[src/rtl/muldiv_hilo_if.sv]
// muldiv_hilo_if -- request/result bundle for the muldiv_hilo HI/LO unit.
//
// Signals (as seen from the master, i.e. the requester):
//   start  out  1   request a new operation (honoured only while busy=0)
//   op     out  2   00 mult, 01 multu, 10 div, 11 divu
//   sr     out  32  multiplicand / dividend
//   tg     out  32  multiplier / divisor
//   mthi   out  1   write wdata into HI
//   mtlo   out  1   write wdata into LO
//   wdata  out  32  data for mthi/mtlo
//   busy   in   1   operation in progress
//   done   in   1   one-cycle pulse, HI/LO carry the new result
//   hi     in   32  HI register (product upper word / remainder)
//   lo     in   32  LO register (product lower word / quotient)
//   dz     in   1   sticky divide-by-zero flag of the last divide
interface muldiv_hilo_if;
    logic        start;
    logic [1:0]  op;
    logic [31:0] sr;
    logic [31:0] tg;
    logic        mthi;
    logic        mtlo;
    logic [31:0] wdata;
    logic        busy;
    logic        done;
    logic [31:0] hi;
    logic [31:0] lo;
    logic        dz;

    modport master (
        output start, op, sr, tg, mthi, mtlo, wdata,
        input  busy, done, hi, lo, dz
    );

    modport slave (
        input  start, op, sr, tg, mthi, mtlo, wdata,
        output busy, done, hi, lo, dz
    );
endinterface

[src/rtl/muldiv_hilo.sv]
// muldiv_hilo -- iterative 32x32 multiply / 32/32 divide unit with HI/LO
// result registers.
//
// Ports:
//   clk  in  rising-edge clock for all state
//   rst  in  synchronous active-high reset (priority over everything)
//   bus  muldiv_hilo_if.slave  request, mthi/mtlo and result signals
//
// Operation: an accepted start (IDLE, start=1) latches op/sr/tg, then RUN
// processes one operand bit per cycle for 32 cycles (shift-add multiply or
// restoring divide over magnitudes), and FIN presents the sign-corrected
// result on hi/lo together with a one-cycle done pulse. busy covers RUN and
// FIN. mthi/mtlo only write while the unit is idle.
//
// Configuration macro MULDIV_FAST_ZERO_EN: when defined, a multiply with a
// zero operand or a divide by zero jumps straight from the accept edge to
// FIN (busy and done both high for a single cycle). Results are identical
// either way.
module muldiv_hilo (
    input  logic         clk,
    input  logic         rst,
    muldiv_hilo_if.slave bus
);

    typedef enum logic [1:0] {
        ST_IDLE = 2'd0,
        ST_RUN  = 2'd1,
        ST_FIN  = 2'd2
    } state_t;

    // Conditional two's-complement negate, 32 bits.
    function automatic logic [31:0] cond_neg32(input logic neg, input logic [31:0] v);
        return neg ? (32'd0 - v) : v;
    endfunction

    // Conditional two's-complement negate, 64 bits.
    function automatic logic [63:0] cond_neg64(input logic neg, input logic [63:0] v);
        return neg ? (64'd0 - v) : v;
    endfunction

    state_t      state_r;
    state_t      state_nxt_s;
    logic [4:0]  cnt_r;
    logic        busy_r;
    logic        done_r;
    logic        dz_r;
    logic [31:0] hi_r;
    logic [31:0] lo_r;

    // Latched operation context
    logic        is_div_r;
    logic        neg_res_r;   // product / quotient must be negated
    logic        neg_rem_r;   // remainder must be negated (dividend negative)
    logic        tg_zero_r;
    logic [31:0] sr_r;
    logic [31:0] opnd_r;      // multiplicand magnitude or divisor magnitude
    logic [31:0] acc_hi_r;    // partial product upper word / partial remainder
    logic [31:0] acc_lo_r;    // multiplier bits shifting out / quotient bits shifting in

    logic        idle_s;
    logic        accept_s;
    logic        fast_s;
    logic        last_s;
    logic        in_signed_s;
    logic        sr_neg_s;
    logic        tg_neg_s;
    logic [31:0] sr_mag_s;
    logic [31:0] tg_mag_s;

    logic [32:0] sum_s;
    logic [32:0] rem_sh_s;
    logic [31:0] sub_s;
    logic        ge_s;
    logic [31:0] step_hi_s;
    logic [31:0] step_lo_s;

    logic [63:0] prod_s;
    logic [31:0] quo_s;
    logic [31:0] rem_s;
    logic        wr_res_s;
    logic [31:0] res_hi_s;
    logic [31:0] res_lo_s;
    logic        res_dz_s;

    // Accept / fast-path decode and operand magnitudes at the request.
    always_comb begin
        idle_s      = (state_r == ST_IDLE);
        accept_s    = idle_s && bus.start;
        last_s      = (state_r == ST_RUN) && (cnt_r == 5'd31);
        in_signed_s = ~bus.op[0];
        sr_neg_s    = in_signed_s & bus.sr[31];
        tg_neg_s    = in_signed_s & bus.tg[31];
        sr_mag_s    = cond_neg32(sr_neg_s, bus.sr);
        tg_mag_s    = cond_neg32(tg_neg_s, bus.tg);
`ifdef MULDIV_FAST_ZERO_EN
        if (bus.op[1]) begin
            fast_s = accept_s && (bus.tg == 32'd0);
        end else begin
            fast_s = accept_s && ((bus.sr == 32'd0) || (bus.tg == 32'd0));
        end
`else
        fast_s = 1'b0;
`endif
    end

    // Next-state logic of the IDLE -> RUN -> FIN -> IDLE controller.
    always_comb begin
        state_nxt_s = state_r;
        case (state_r)
            ST_IDLE: begin
                if (accept_s) begin
                    if (fast_s) begin
                        state_nxt_s = ST_FIN;
                    end else begin
                        state_nxt_s = ST_RUN;
                    end
                end else begin
                    state_nxt_s = ST_IDLE;
                end
            end
            ST_RUN: begin
                if (last_s) begin
                    state_nxt_s = ST_FIN;
                end else begin
                    state_nxt_s = ST_RUN;
                end
            end
            ST_FIN:  state_nxt_s = ST_IDLE;
            default: state_nxt_s = ST_IDLE;
        endcase
    end

    // State register; busy/done are registered from the next state so they
    // line up exactly with RUN/FIN.
    always_ff @(posedge clk) begin
        if (rst) begin
            state_r <= ST_IDLE;
            busy_r  <= 1'b0;
            done_r  <= 1'b0;
        end else begin
            state_r <= state_nxt_s;
            busy_r  <= (state_nxt_s != ST_IDLE);
            done_r  <= (state_nxt_s == ST_FIN);
        end
    end

    // One iteration: shift-add multiply step or restoring divide step.
    always_comb begin
        // Multiply: add multiplicand when the current multiplier bit is set,
        // then shift the 65-bit {carry, hi, lo} right by one.
        sum_s    = {1'b0, acc_hi_r} + (acc_lo_r[0] ? {1'b0, opnd_r} : 33'd0);
        // Divide: bring the next dividend bit into the remainder and try to
        // subtract. The partial remainder stays below the divisor, so the
        // difference always fits in 32 bits.
        rem_sh_s = {acc_hi_r, acc_lo_r[31]};
        ge_s     = (rem_sh_s >= {1'b0, opnd_r});
        sub_s    = rem_sh_s[31:0] - opnd_r;
        if (is_div_r) begin
            if (ge_s) begin
                step_hi_s = sub_s;
                step_lo_s = {acc_lo_r[30:0], 1'b1};
            end else begin
                step_hi_s = rem_sh_s[31:0];
                step_lo_s = {acc_lo_r[30:0], 1'b0};
            end
        end else begin
            step_hi_s = sum_s[32:1];
            step_lo_s = {sum_s[0], acc_lo_r[31:1]};
        end
    end

    // Final sign correction and selection of the value written at FIN entry.
    always_comb begin
        prod_s   = cond_neg64(neg_res_r, {step_hi_s, step_lo_s});
        quo_s    = cond_neg32(neg_res_r, step_lo_s);
        rem_s    = cond_neg32(neg_rem_r, step_hi_s);
        wr_res_s = fast_s | last_s;
        if (fast_s) begin
            // Only reachable for a zero multiply or a divide by zero.
            res_dz_s = bus.op[1];
            res_hi_s = bus.op[1] ? bus.sr : 32'd0;
            res_lo_s = bus.op[1] ? 32'hFFFF_FFFF : 32'd0;
        end else if (is_div_r && tg_zero_r) begin
            res_dz_s = 1'b1;
            res_hi_s = sr_r;
            res_lo_s = 32'hFFFF_FFFF;
        end else if (is_div_r) begin
            res_dz_s = 1'b0;
            res_hi_s = rem_s;
            res_lo_s = quo_s;
        end else begin
            res_dz_s = 1'b0;
            res_hi_s = prod_s[63:32];
            res_lo_s = prod_s[31:0];
        end
    end

    // Operand latch on accept and iteration datapath during RUN.
    always_ff @(posedge clk) begin
        if (rst) begin
            cnt_r     <= 5'd0;
            is_div_r  <= 1'b0;
            neg_res_r <= 1'b0;
            neg_rem_r <= 1'b0;
            tg_zero_r <= 1'b0;
            sr_r      <= 32'd0;
            opnd_r    <= 32'd0;
            acc_hi_r  <= 32'd0;
            acc_lo_r  <= 32'd0;
        end else if (accept_s) begin
            cnt_r     <= 5'd0;
            is_div_r  <= bus.op[1];
            neg_res_r <= sr_neg_s ^ tg_neg_s;
            neg_rem_r <= sr_neg_s;
            tg_zero_r <= (bus.tg == 32'd0);
            sr_r      <= bus.sr;
            acc_hi_r  <= 32'd0;
            if (bus.op[1]) begin
                opnd_r   <= tg_mag_s;
                acc_lo_r <= sr_mag_s;
            end else begin
                opnd_r   <= sr_mag_s;
                acc_lo_r <= tg_mag_s;
            end
        end else if (state_r == ST_RUN) begin
            cnt_r    <= cnt_r + 5'd1;
            acc_hi_r <= step_hi_s;
            acc_lo_r <= step_lo_s;
        end else begin
            cnt_r    <= cnt_r;
            acc_hi_r <= acc_hi_r;
            acc_lo_r <= acc_lo_r;
        end
    end

    // HI/LO/dz: result write at FIN entry wins over a coincident mthi/mtlo;
    // mthi/mtlo otherwise only write while idle.
    always_ff @(posedge clk) begin
        if (rst) begin
            hi_r <= 32'd0;
            lo_r <= 32'd0;
            dz_r <= 1'b0;
        end else if (wr_res_s) begin
            hi_r <= res_hi_s;
            lo_r <= res_lo_s;
            dz_r <= res_dz_s;
        end else begin
            if (idle_s && bus.mthi) begin
                hi_r <= bus.wdata;
            end else begin
                hi_r <= hi_r;
            end
            if (idle_s && bus.mtlo) begin
                lo_r <= bus.wdata;
            end else begin
                lo_r <= lo_r;
            end
            if (accept_s) begin
                dz_r <= 1'b0;
            end else begin
                dz_r <= dz_r;
            end
        end
    end

    assign bus.busy = busy_r;
    assign bus.done = done_r;
    assign bus.hi   = hi_r;
    assign bus.lo   = lo_r;
    assign bus.dz   = dz_r;

endmodule

[src/flat_wrapper.sv]
// flat-port wrapper written by rule: the top's interface ports become plain ports
module muldiv_hilo_flat 
  (clk, rst, bus_start, bus_op, bus_sr, bus_tg, bus_mthi, bus_mtlo, bus_wdata, bus_busy, bus_done, bus_hi, bus_lo, bus_dz);
  muldiv_hilo_if bus_i ();
  input  logic clk;
  input  logic rst;
  input wire logic [$bits(bus_i.start)-1:0] bus_start;
  input wire logic [$bits(bus_i.op)-1:0] bus_op;
  input wire logic [$bits(bus_i.sr)-1:0] bus_sr;
  input wire logic [$bits(bus_i.tg)-1:0] bus_tg;
  input wire logic [$bits(bus_i.mthi)-1:0] bus_mthi;
  input wire logic [$bits(bus_i.mtlo)-1:0] bus_mtlo;
  input wire logic [$bits(bus_i.wdata)-1:0] bus_wdata;
  output wire logic [$bits(bus_i.busy)-1:0] bus_busy;
  output wire logic [$bits(bus_i.done)-1:0] bus_done;
  output wire logic [$bits(bus_i.hi)-1:0] bus_hi;
  output wire logic [$bits(bus_i.lo)-1:0] bus_lo;
  output wire logic [$bits(bus_i.dz)-1:0] bus_dz;
  assign bus_i.start = bus_start;
  assign bus_i.op = bus_op;
  assign bus_i.sr = bus_sr;
  assign bus_i.tg = bus_tg;
  assign bus_i.mthi = bus_mthi;
  assign bus_i.mtlo = bus_mtlo;
  assign bus_i.wdata = bus_wdata;
  assign bus_busy = bus_i.busy;
  assign bus_done = bus_i.done;
  assign bus_hi = bus_i.hi;
  assign bus_lo = bus_i.lo;
  assign bus_dz = bus_i.dz;
  muldiv_hilo u_core (.clk(clk), .rst(rst), .bus(bus_i));
endmodule
[config.mk]
export PLATFORM = asap7
export DESIGN_NAME = muldiv_hilo_flat
export DESIGN_NICKNAME = d
export VERILOG_FILES = /design/src/rtl/muldiv_hilo_if.sv /design/src/rtl/muldiv_hilo.sv /design/src/flat_wrapper.sv
export SDC_FILE = /design/constraint.sdc
export NUM_CORES = 1
export LEC_CHECK = 0
export BUFFER_PORTS_ARGS = -buffer_cell BUFx4_ASAP7_75t_R
export CAP_MARGIN = 5
export CORE_MARGIN = 1
export CORE_UTILIZATION = 55
export CORNER = BC
export DETAILED_ROUTE_END_ITERATION = 10
export PLACE_DENSITY = 0.76
export SLEW_MARGIN = 25
export SYNTH_ARGS = -nofsm -noshare
export SYNTH_HDL_FRONTEND = slang
export SYNTH_SLANG_ARGS = --single-unit
[constraint.sdc]
# times in ps, capacitances in fF
create_clock -name clk -period 830 [get_ports clk]
set_clock_uncertainty 10 [all_clocks]
set_input_delay 83 -clock clk [delete_from_list [all_inputs] [get_ports clk]]
set_output_delay 83 -clock clk [all_outputs]
set_load 2 [all_outputs]
==> results of run 1 <==
critical path: stages (launching register included):
cell,delay [ps]
DFFHQNx2,86
BUFx3,66
NOR2x1,36
XNOR2x2,27
AO32x1,28
AND4x1,27
AOI221x1,43
OR4x1,39
OA211x2,28
OA221x2,34
AND4x1,19
AND2x2,18
OA211x2,28
OR3x1,21
AO21x1,16
AO221x1,22
AOI21x1,9
cell type report:
cell class | instances | share of cell area [%]
multi-input cells | 2108 | 70.6
well taps | 176 | 1.55
clock buffers | 18 | 1.53
repair buffers | 184 | 5.75
clock inverters | 6 | 0.361
flip-flops and latches | 205 | 18.0
inverters | 167 | 2.21
Yosys cell counts (4+ instances only):
cell type / n
AO221x1: 57
NAND2x1: 213
NOR2x1: 132
BUFx3: 11
OR2x2: 81
AOI211x1: 56
AO21x1: 243
OA31x2: 10
INVx1: 167
OR3x1: 79
AOI21x1: 47
NOR3x1: 8
XNOR2x2: 189
OR3x2: 11
OA22x2: 4
OAI22x1: 7
OAI21x1: 41
XOR2x2: 57
AO33x2: 4
AND4x1: 51
AO31x2: 5
MAJx2: 36
AO211x2: 5
AND5x1: 13
AND2x2: 202
BUFx2: 204
OA211x2: 198
AND3x1: 107
AOI221x1: 9
AO22x1: 21
OR5x1: 12
OA21x2: 108
NAND3x1: 12
AO32x1: 35
OR4x1: 32
DFFHQNx1: 205
how the worst max path moves through the flow:
stage | start | end | slack (ps) | cells after the start
after global routing | u_core.acc_lo_r[0] | u_core.bus.hi[26] | 214 | 16
final | u_core.acc_lo_r[0] | u_core.bus.hi[30] | 223 | 16
after floorplan | u_core.acc_lo_r[0] | u_core.bus.hi[26] | 244 | 22
after CTS | u_core.acc_lo_r[0] | u_core.bus.hi[26] | 247 | 16
after detailed placement | u_core.acc_lo_r[0] | u_core.bus.hi[26] | 254 | 16
after global placement | u_core.acc_lo_r[0] | u_core.bus.hi[26] | 255 | 16
per-layer routing:
layer / global-route usage, % / share of wire [%]
M7: 0 / 0
M6: 0 / 0.13
M5: 3.20 / 3.2
M4: 5.02 / 16
M3: 31.2 / 46
M2: 38.9 / 34
metrics by stage:
stage	power [uW]	worst slack, ps
after CTS	1510	247
after detailed placement	1180	254
after floorplan	1060	244
after global routing	1550	214
after global placement	1170	255
final	1530	223
registers in the layout, summed over array words and instances (netlist names), 5 cells and up:
register / cells
u_core.bus.hi: 32
u_core.sr_r: 32
u_core.acc_lo_r: 32
u_core.opnd_r: 32
u_core.bus.lo: 32
u_core.cnt_r: 5
u_core.acc_hi_r: 32
cell families (layout without fill, tap and decap cells):
kind of cell    Yosys count  after routing  share of synthesized area, %
compound gates          859            859                          31.7
simple gates            963            963                          27.8
fa+ha+maj                38             38                          1.62
flops                   205            205                          18.8
buf+inv                 386            375                          7.47
xor+xnor                248            248                          12.5
where the power goes:
part,internal [uW],switching [uW],total [uW]
clock network,180,162,343
logic,359,360,719
registers,410,55.0,465
total,949,577,1530
==> flow_summary.toml, run 1 <==
[critical_path]
cp_max_fo = 54
crit_required_ps = 869
reg2reg_from = "u_core.acc_lo_r[0]"
cp.arrival_ps = 646
endpoint_kind = "register"
crit_path_start_kind = "register"
crit-reg2reg-capture = "u_core.bus.hi[30]"
reg2reg_slack_ps = 223
r2r.worst_path.cells = 16
critical_path_class = "register to register"

[sta]
tns_ps = 0
slew_violations = 0
hold_slack_ps = 30.4
period_needed_ps = 607
fmax_ghz = 1.65
hold_viol_final = 0
rsz0062_at_grt = "false"
min_period_over_period_pct = 73.1
slew_headroom_pct = 22.9
worst_pin_slew_ps = 247
setup_violations = 0

[routing]
vias = 27300
viasPerCell = 9.54
wl_m2_mm = 3.25
drt_iter0_markers = 938
routed_wl_mm = 9.44
route.m4.wl_mm = 1.49
drc_errors = 0
wl_per_cell_um = 3.30
final_antenna_net_count = 0
wl_m3_mm = 4.39
firstDrtPassIters = 4

[logic_synthesis]
synth_area_leaders = "DFFHQNx1 19%, XNOR2x2 9.6%, OA211x2 7.3%"
synth_warnings = 1
synth_top_area_share_pct = 18.8
synth_top_cell_by_area = "DFFHQNx1"
ys_seq_area_share_pct = 18.8
syn_area_um2 = 317
yosys_register_bits = 205
syn-num-nets = 2804
syn_inst = 2699
ys_types = 51
ys.flop_type = "DFFHQNx1"
synth.avg_cell_area_um2 = 0.118
synthArstFlopShare_pct = 0

[finish]
stdcell_area_um2 = 331
final_common_cell = "AO21x1"
num_antenna_cells = 0
seq_area_um2 = 59.8
nets = 2785
syn_to_final_growth_pct = 4.46
multi_input_area_um2 = 234
num-fill-cells = 2925
final_cell_mix = "243 x AO21x1, 213 x NAND2x1, 203 x DFFHQNx1"
drive_gt1_share_pct = 42.4
finalCoreUtilization_pct = 58.2
stdcell_count = 2864

[global_route]
overflow = 0
grt_max_degree = 110
grt_pass1_vias = 22600
grt_pass1_wl_mm = 13.6
grt_usage_pct = 16.1

[pwr]
power-per-cell-area_nw_per_um2 = 4610
power.leakage_uw = 0.229
vdd_drop_max_v = 0.00195

[hold_path]
min_to = "u_core.bus.lo[3]"
holdCritStartpoint = "u_core.bus.lo[3]"
hold_path.class = "register to register"
hold-path-cell-count = 1

[die]
coreArea_um2 = 570
die-area_um2 = 677
chipHeight_um = 26.0
rows = 88
die-width_um = 26.0
initial_utilization_pct = 55.7
ioPinCount = 170

[cts]
clock_latency_ps = 67
htreeDepth = 1
max-clock-path-buffers = 3
cts_tree = "done"
cts_sinks = 205
ctsResizeCount = 0
clk_pin_slew_ps = 15
cts_setup_buffers = 0
cts_root_buf = "BUFx8"
hold_buffers = 0
cts_buffers = 14

[place]
io_buffers = 169
gp_congestion = 0.659
placed_cell_area_um2 = 324
post-dp-hpwl_mm = 7.23
dp_cells = 2836

[run_status]
status = "finished clean"

[flow_run]
cap_violations = 0
(Power assumes the default switching activity.)
==> run 2: changes to the inputs <==
- PLACE_DENSITY: 0.76 -> 0.78
- clock period: 830 -> 520 ps (I/O delays scaled with it)
==> run 2 against run 1 <==
The run now ends with negative hold slack unresolved. Sequential share of layout area fell by 0.62 points. Sequential power up 51%. Clock-buffer cell count increased by 1. First-iteration DRC count is 14% lower. Critical endpoint is now u_core.bus.hi[25]. Largest cell class unchanged.
==> flow_summary.toml, run 2 (synthesized netlist as in run 1, its figures left out) <==
[global_route]
grt_max_degree = 110
grt_usage_pct = 16.6
overflow = 0
grt_pass1_wl_mm = 14.0
grt_pass1_vias = 23600

[die]
chipHeight_um = 26.0
rows = 88
ioPinCount = 170
coreArea_um2 = 570
die-width_um = 26.0
die-area_um2 = 677
initial_utilization_pct = 55.7

[sta]
fin_ws_ps = 2.93
hold_slack_ps = -0.176
fmax_ghz = 1.93
slew_violations = 0
slew_headroom_pct = 27.9
worst_pin_slew_ps = 231
tns_ps = 0
min_period_over_period_pct = 99.4
period_needed_ps = 517
rsz0062_at_grt = "false"
hold_viol_final = 1
setup_violations = 0

[finish]
syn_to_final_growth_pct = 8.20
final_common_cell = "AO21x1"
stdcell_count = 2986
stdcell_area_um2 = 343
nets = 2907
final_cell_mix = "243 x AO21x1, 211 x NAND2x1, 202 x AND2x2, 202 x DFFHQNx1, 198 x OA211x2"
drive_gt1_share_pct = 45.1
num-fill-cells = 2914
num_antenna_cells = 0

[critical_path]
slowest_delay_ps = 49
crit_path_start = "u_core.acc_lo_r[0]"
critPathTopFamily = "simple AND/OR/NAND/NOR gates"
critPathSlowestCell = "DFFHQNx2"
crit_required_ps = 564
cp.arrival_ps = 561
reg2reg_from = "u_core.acc_lo_r[0]"
endpoint_kind = "register"
crit_path_start_kind = "register"
cp_max_fo = 31
cp_cell_sequence = "BUFx6f, BUFx6f, NOR2x1, XNOR2x2, OA31x2, AO21x1, OR3x1, OAI21x1, AND3x1, OR5x1, AND4x1, AND2x2, AND5x1, NOR2x1, OR4x1, OAI21x1, OR3x1, AO32x1"
critical_path_class = "register to register"
cp_num_buf_inv = 2

[cts]
cts_tree = "done"
clock_latency_ps = 70
htreeDepth = 1
cts_root_buf = "BUFx8"
clk_pin_slew_ps = 23
cts_buffers = 14
cts_sinks = 205
max-clock-path-buffers = 3

[hold_path]
hold_path.class = "primary input to register"
holdCritStartpoint = "bus_sr[16]"

[pwr]
comb_power_share_pct = 49.1
clkPwrFrac_pct = 23.0
finalPower_uw = 2510
p_int_uw = 1580
power_frac_seq_pct = 27.9
swShare_pct = 37.2
power.leakage_uw = 0.243
vdd_drop_max_v = 0.00292
power-per-cell-area_nw_per_um2 = 7320
p_sw_uw = 935

[routing]
vias = 27700
routed_wl_mm = 9.79
final_antenna_net_count = 0
wl_per_cell_um = 3.28
drc_errors = 0
firstDrtPassIters = 6
viasPerCell = 9.26
drt_iter0_markers = 807

[run_status]
status = "complete, but fails checks"
violations = "negative hold slack"

[place]
post-dp-hpwl_mm = 7.69
gp_congestion = 0.677
place_ws_ps = 3.71
placed_cell_area_um2 = 335
io_buffers = 169
dp_cells = 2954

[flow_run]
cap_violations = 0
==> run 2: per-layer routing <==
| metal | track usage (%) | routed length, um | vias up |
|---|---|---|---|
| M4 | 5.19 | 1490 | 304 |
| M2 | 36.1 | 3040 | 15000 |
| M3 | 34.5 | 4780 | 2559 |
| M5 | 4.76 | 454 | 16 |
| M7 | 0.157 | 14 | - |
| M6 | 0.148 | 18 | 6 |
| M1 | - | - | 9817 |
==> run 2: worst paths after layout <==
path                            slack (ps)  cells past startpoint                end
worst max-delay path                     3                     18  u_core.bus.hi[25]
worst min-delay path                  -0.2                      2    u_core.sr_r[16]
worst max register to register           3                     18  u_core.bus.hi[25]
worst min register to register          30                      1   u_core.bus.lo[8]
==> run 2: per-stage QoR <==
stage	utilization, %	hold slack [ps]
floorplan	-	29.0
global placement	58.8	30.5
detailed placement	58.8	30.1
CTS	60.0	0.133
global route	60.3	0.828
finish	60.3	-0.176
==> run 2: cell type report <==
type                            instances  area (um^2)  area share (%)
Timing Repair Buffer                  306         30.4            8.84
Sequential cell                       205         59.8            17.4
Clock inverter                          5         1.09           0.318
Tap cell                              176         5.13            1.49
Multi-Input combinational cell       2108          234            68.2
Inverter                              167         7.32            2.13
Clock buffer                           19         5.60            1.63
==> run 2: repair_timing <==
| action | in CTS | in global routing |
|---|---|---|
| resized for setup | 0 | 3 |
| endpoints found under the hold margin | 3 | 0 |
| setup endpoints to repair | 0 | 5 |
| hold buffers | 3 | 0 |
| setup buffers | 0 | 1 |
==> run 2: power by group through the flow <==
stage	logic (uW)	clock network, uW	registers [uW]
after floorplan	1000	0	701
after global placement	1200	0	719
after detailed placement	1200	0	720
after CTS	1210	573	703
after global routing	1260	590	704
final	1230	578	702
==> run 2: worst register-to-register path: stages, from the launching register on <==
cell and delay, ps:
DFFHQNx2 49, BUFx6f 23, BUFx6f 50, NOR2x1 16, XNOR2x2 30, OA31x2 20
AO21x1 20, OR3x1 22, OAI21x1 23, AND3x1 22, OR5x1 31, AND4x1 38
AND2x2 24, AND5x1 36, NOR2x1 13, OR4x1 33, OAI21x1 7, OR3x1 18
AO32x1 19
==> run 3: changes to the inputs <==
- CORE_MARGIN: 1 -> 1.5
==> run 3 against run 2 <==
The run now ends clean. Utilization decreased by 0.62 points. Clock-buffer cell count unchanged. Worst setup slack improved by 1.5 ps. Via count decreased by 0.70%. Sequential power about the same. Combinational power about the same. Hold slack improved by 3.2 ps. Die area increased by 7.8%. Non-clock buffer count decreased by 11. Wire length decreased by 4.0%. Largest power group unchanged.
==> flow_summary.toml, run 3 (synthesized netlist as in run 1, its figures left out) <==
[run_status]
status = "finished clean"

[pwr]
clkPwrFrac_pct = 20.3
finalPower_uw = 2420
vdd_drop_max_v = 0.00314
comb_power_share_pct = 50.8
p_int_uw = 1530
p_sw_uw = 896
power.leakage_uw = 0.240
power-per-cell-area_nw_per_um2 = 7130
power_frac_seq_pct = 29.0
swShare_pct = 37.0

[die]
ioPinCount = 170
chipHeight_um = 27.0
initial_utilization_pct = 55.7
die-area_um2 = 730
rows = 88
coreArea_um2 = 570
die-width_um = 27.0

[finish]
stdcell_area_um2 = 340
syn_to_final_growth_pct = 7.08
num_antenna_cells = 0
final_cell_mix = "243 x AO21x1, 213 x NAND2x1, 203 x DFFHQNx1"
final_common_cell = "AO21x1"
num-fill-cells = 2910
drive_gt1_share_pct = 44.7
nets = 2895

[place]
io_buffers = 169
gp_congestion = 0.696
post-dp-hpwl_mm = 7.43
placed_cell_area_um2 = 335

[cts]
cts_tree = "done"
cts_buffers = 13
max-clock-path-buffers = 3
cts_root_buf = "BUFx8"
cts_sinks = 205
clk_pin_slew_ps = 16
hold_buffers = 0
htreeDepth = 1
clock_latency_ps = 64

[routing]
top_layer = "M5"
routed_wl_mm = 9.40
vias = 27500
drc_errors = 0
firstDrtPassIters = 4
wl_m2_mm = 3.15
viasPerCell = 9.24
drt_iter0_markers = 777
route.m4.wl_mm = 1.60
wl_m3_mm = 4.31
final_antenna_net_count = 0
wl_per_cell_um = 3.16

[critical_path]
crit_path_start = "u_core.acc_lo_r[0]"
cp_max_fo = 34
crit_path_start_kind = "register"
critical_path_class = "register to register"
crit_required_ps = 558
cp.arrival_ps = 553
reg2reg_from = "u_core.acc_lo_r[0]"
reg2reg_slack_ps = 4
endpoint_kind = "register"

[sta]
fmax_ghz = 1.94
period_needed_ps = 516
slew_violations = 0
hold_viol_final = 0
slew_headroom_pct = 27.7
worst_pin_slew_ps = 231
tns_ps = 0
min_period_over_period_pct = 99.2
setup_violations = 0
rsz0062_at_grt = "false"

[global_route]
overflow = 0
grt_pass1_vias = 23200
grt_max_degree = 80
grt_pass1_wl_mm = 13.6
grt_usage_pct = 14.7

[hold_path]
hold_path.class = "primary input to register"
holdCritStartpoint = "bus_wdata[27]"

[flow_run]
cap_violations = 0
==> run 3: changes by cell type in the layout (fill, tap and decap cells not counted), sizes merged <==
cell | before | now
INV | 170 | 168
BUF | 325 | 314
CKINVDC | 2 | 0
==> run 3: final timing paths <==
check	end	depth (start not counted)
max	u_core.bus.hi[30]	19
min	u_core.bus.hi[27]	3
max reg2reg	u_core.bus.hi[30]	19
min reg2reg	u_core.bus.lo[7]	1
==> run 3: area by class of cell <==
cell class / instances / area, um^2 / share of cell area (%)
multi-input combinational: 2108 / 234 / 68.9
sequential: 205 / 59.8 / 17.6
tap: 176 / 5.13 / 1.51
timing repair buffer: 295 / 28.6 / 8.41
clock inverter: 1 / 0.0729 / 0.0215
inverter: 167 / 7.32 / 2.15
clock buffer: 19 / 4.94 / 1.45
==> run 3: metrics by stage <==
| step | util [%] | cells | hold slack, ps | worst slack (ps) |
|---|---|---|---|---|
| 6_report | 59.6 | 2971 | 3.03 | 4.41 |
| 5_1_grt | 59.6 | 2971 | 0.522 | 0.158 |
| 4_1_cts | 59.6 | 2971 | 0.183 | 19.4 |
| 3_5_place_dp | 58.8 | 2951 | 30.2 | 7.55 |
| 3_3_place_gp | 58.8 | 2951 | 30.3 | 9.73 |
| 2_1_floorplan | - | 2699 | 29.0 | 0.731 |
==> run 3: worst max-delay path, cell delays in order, from the launching register on <==
cell      delay [ps]
DFFHQNx2          50
BUFx6f            21
BUFx6f            19
BUFx3             34
NOR2x1            11
XNOR2x2           28
AND2x2            21
OA22x2            21
AO33x2            30
AO21x1            24
AO21x1            24
AO32x1            26
XNOR2x2           21
AO211x2           18
AND2x2            17
OA211x2           28
OR3x1             21
AO21x1            16
AO221x1           22
AOI21x1            9
==> run 3: timing repair <==
| item | CTS | global route |
|---|---|---|
| setup buffers | 0 | 0 |
| gates resized for setup | 0 | 1 |
| setup endpoints to repair | 0 | 1 |
==> run 3: per-layer routing <==
metal  global-route usage [%]  vias to the layer above
M7                          0                        -
M1                          -                     9791
M3                       28.4                     2739
M2                       34.7                    14700
M4                       4.91                      275
M5                       3.29                        0
M6                          0                        0
==> run 3: power by group through the flow <==
| stage | Clock (uW) | Sequential (uW) | Combinational, uW |
|---|---|---|---|
| finish | 491 | 702 | 1230 |
| global route | 506 | 703 | 1260 |
| CTS | 488 | 701 | 1210 |
| detailed placement | 0 | 719 | 1200 |
| global placement | 0 | 718 | 1190 |
| floorplan | 0 | 701 | 1000 |
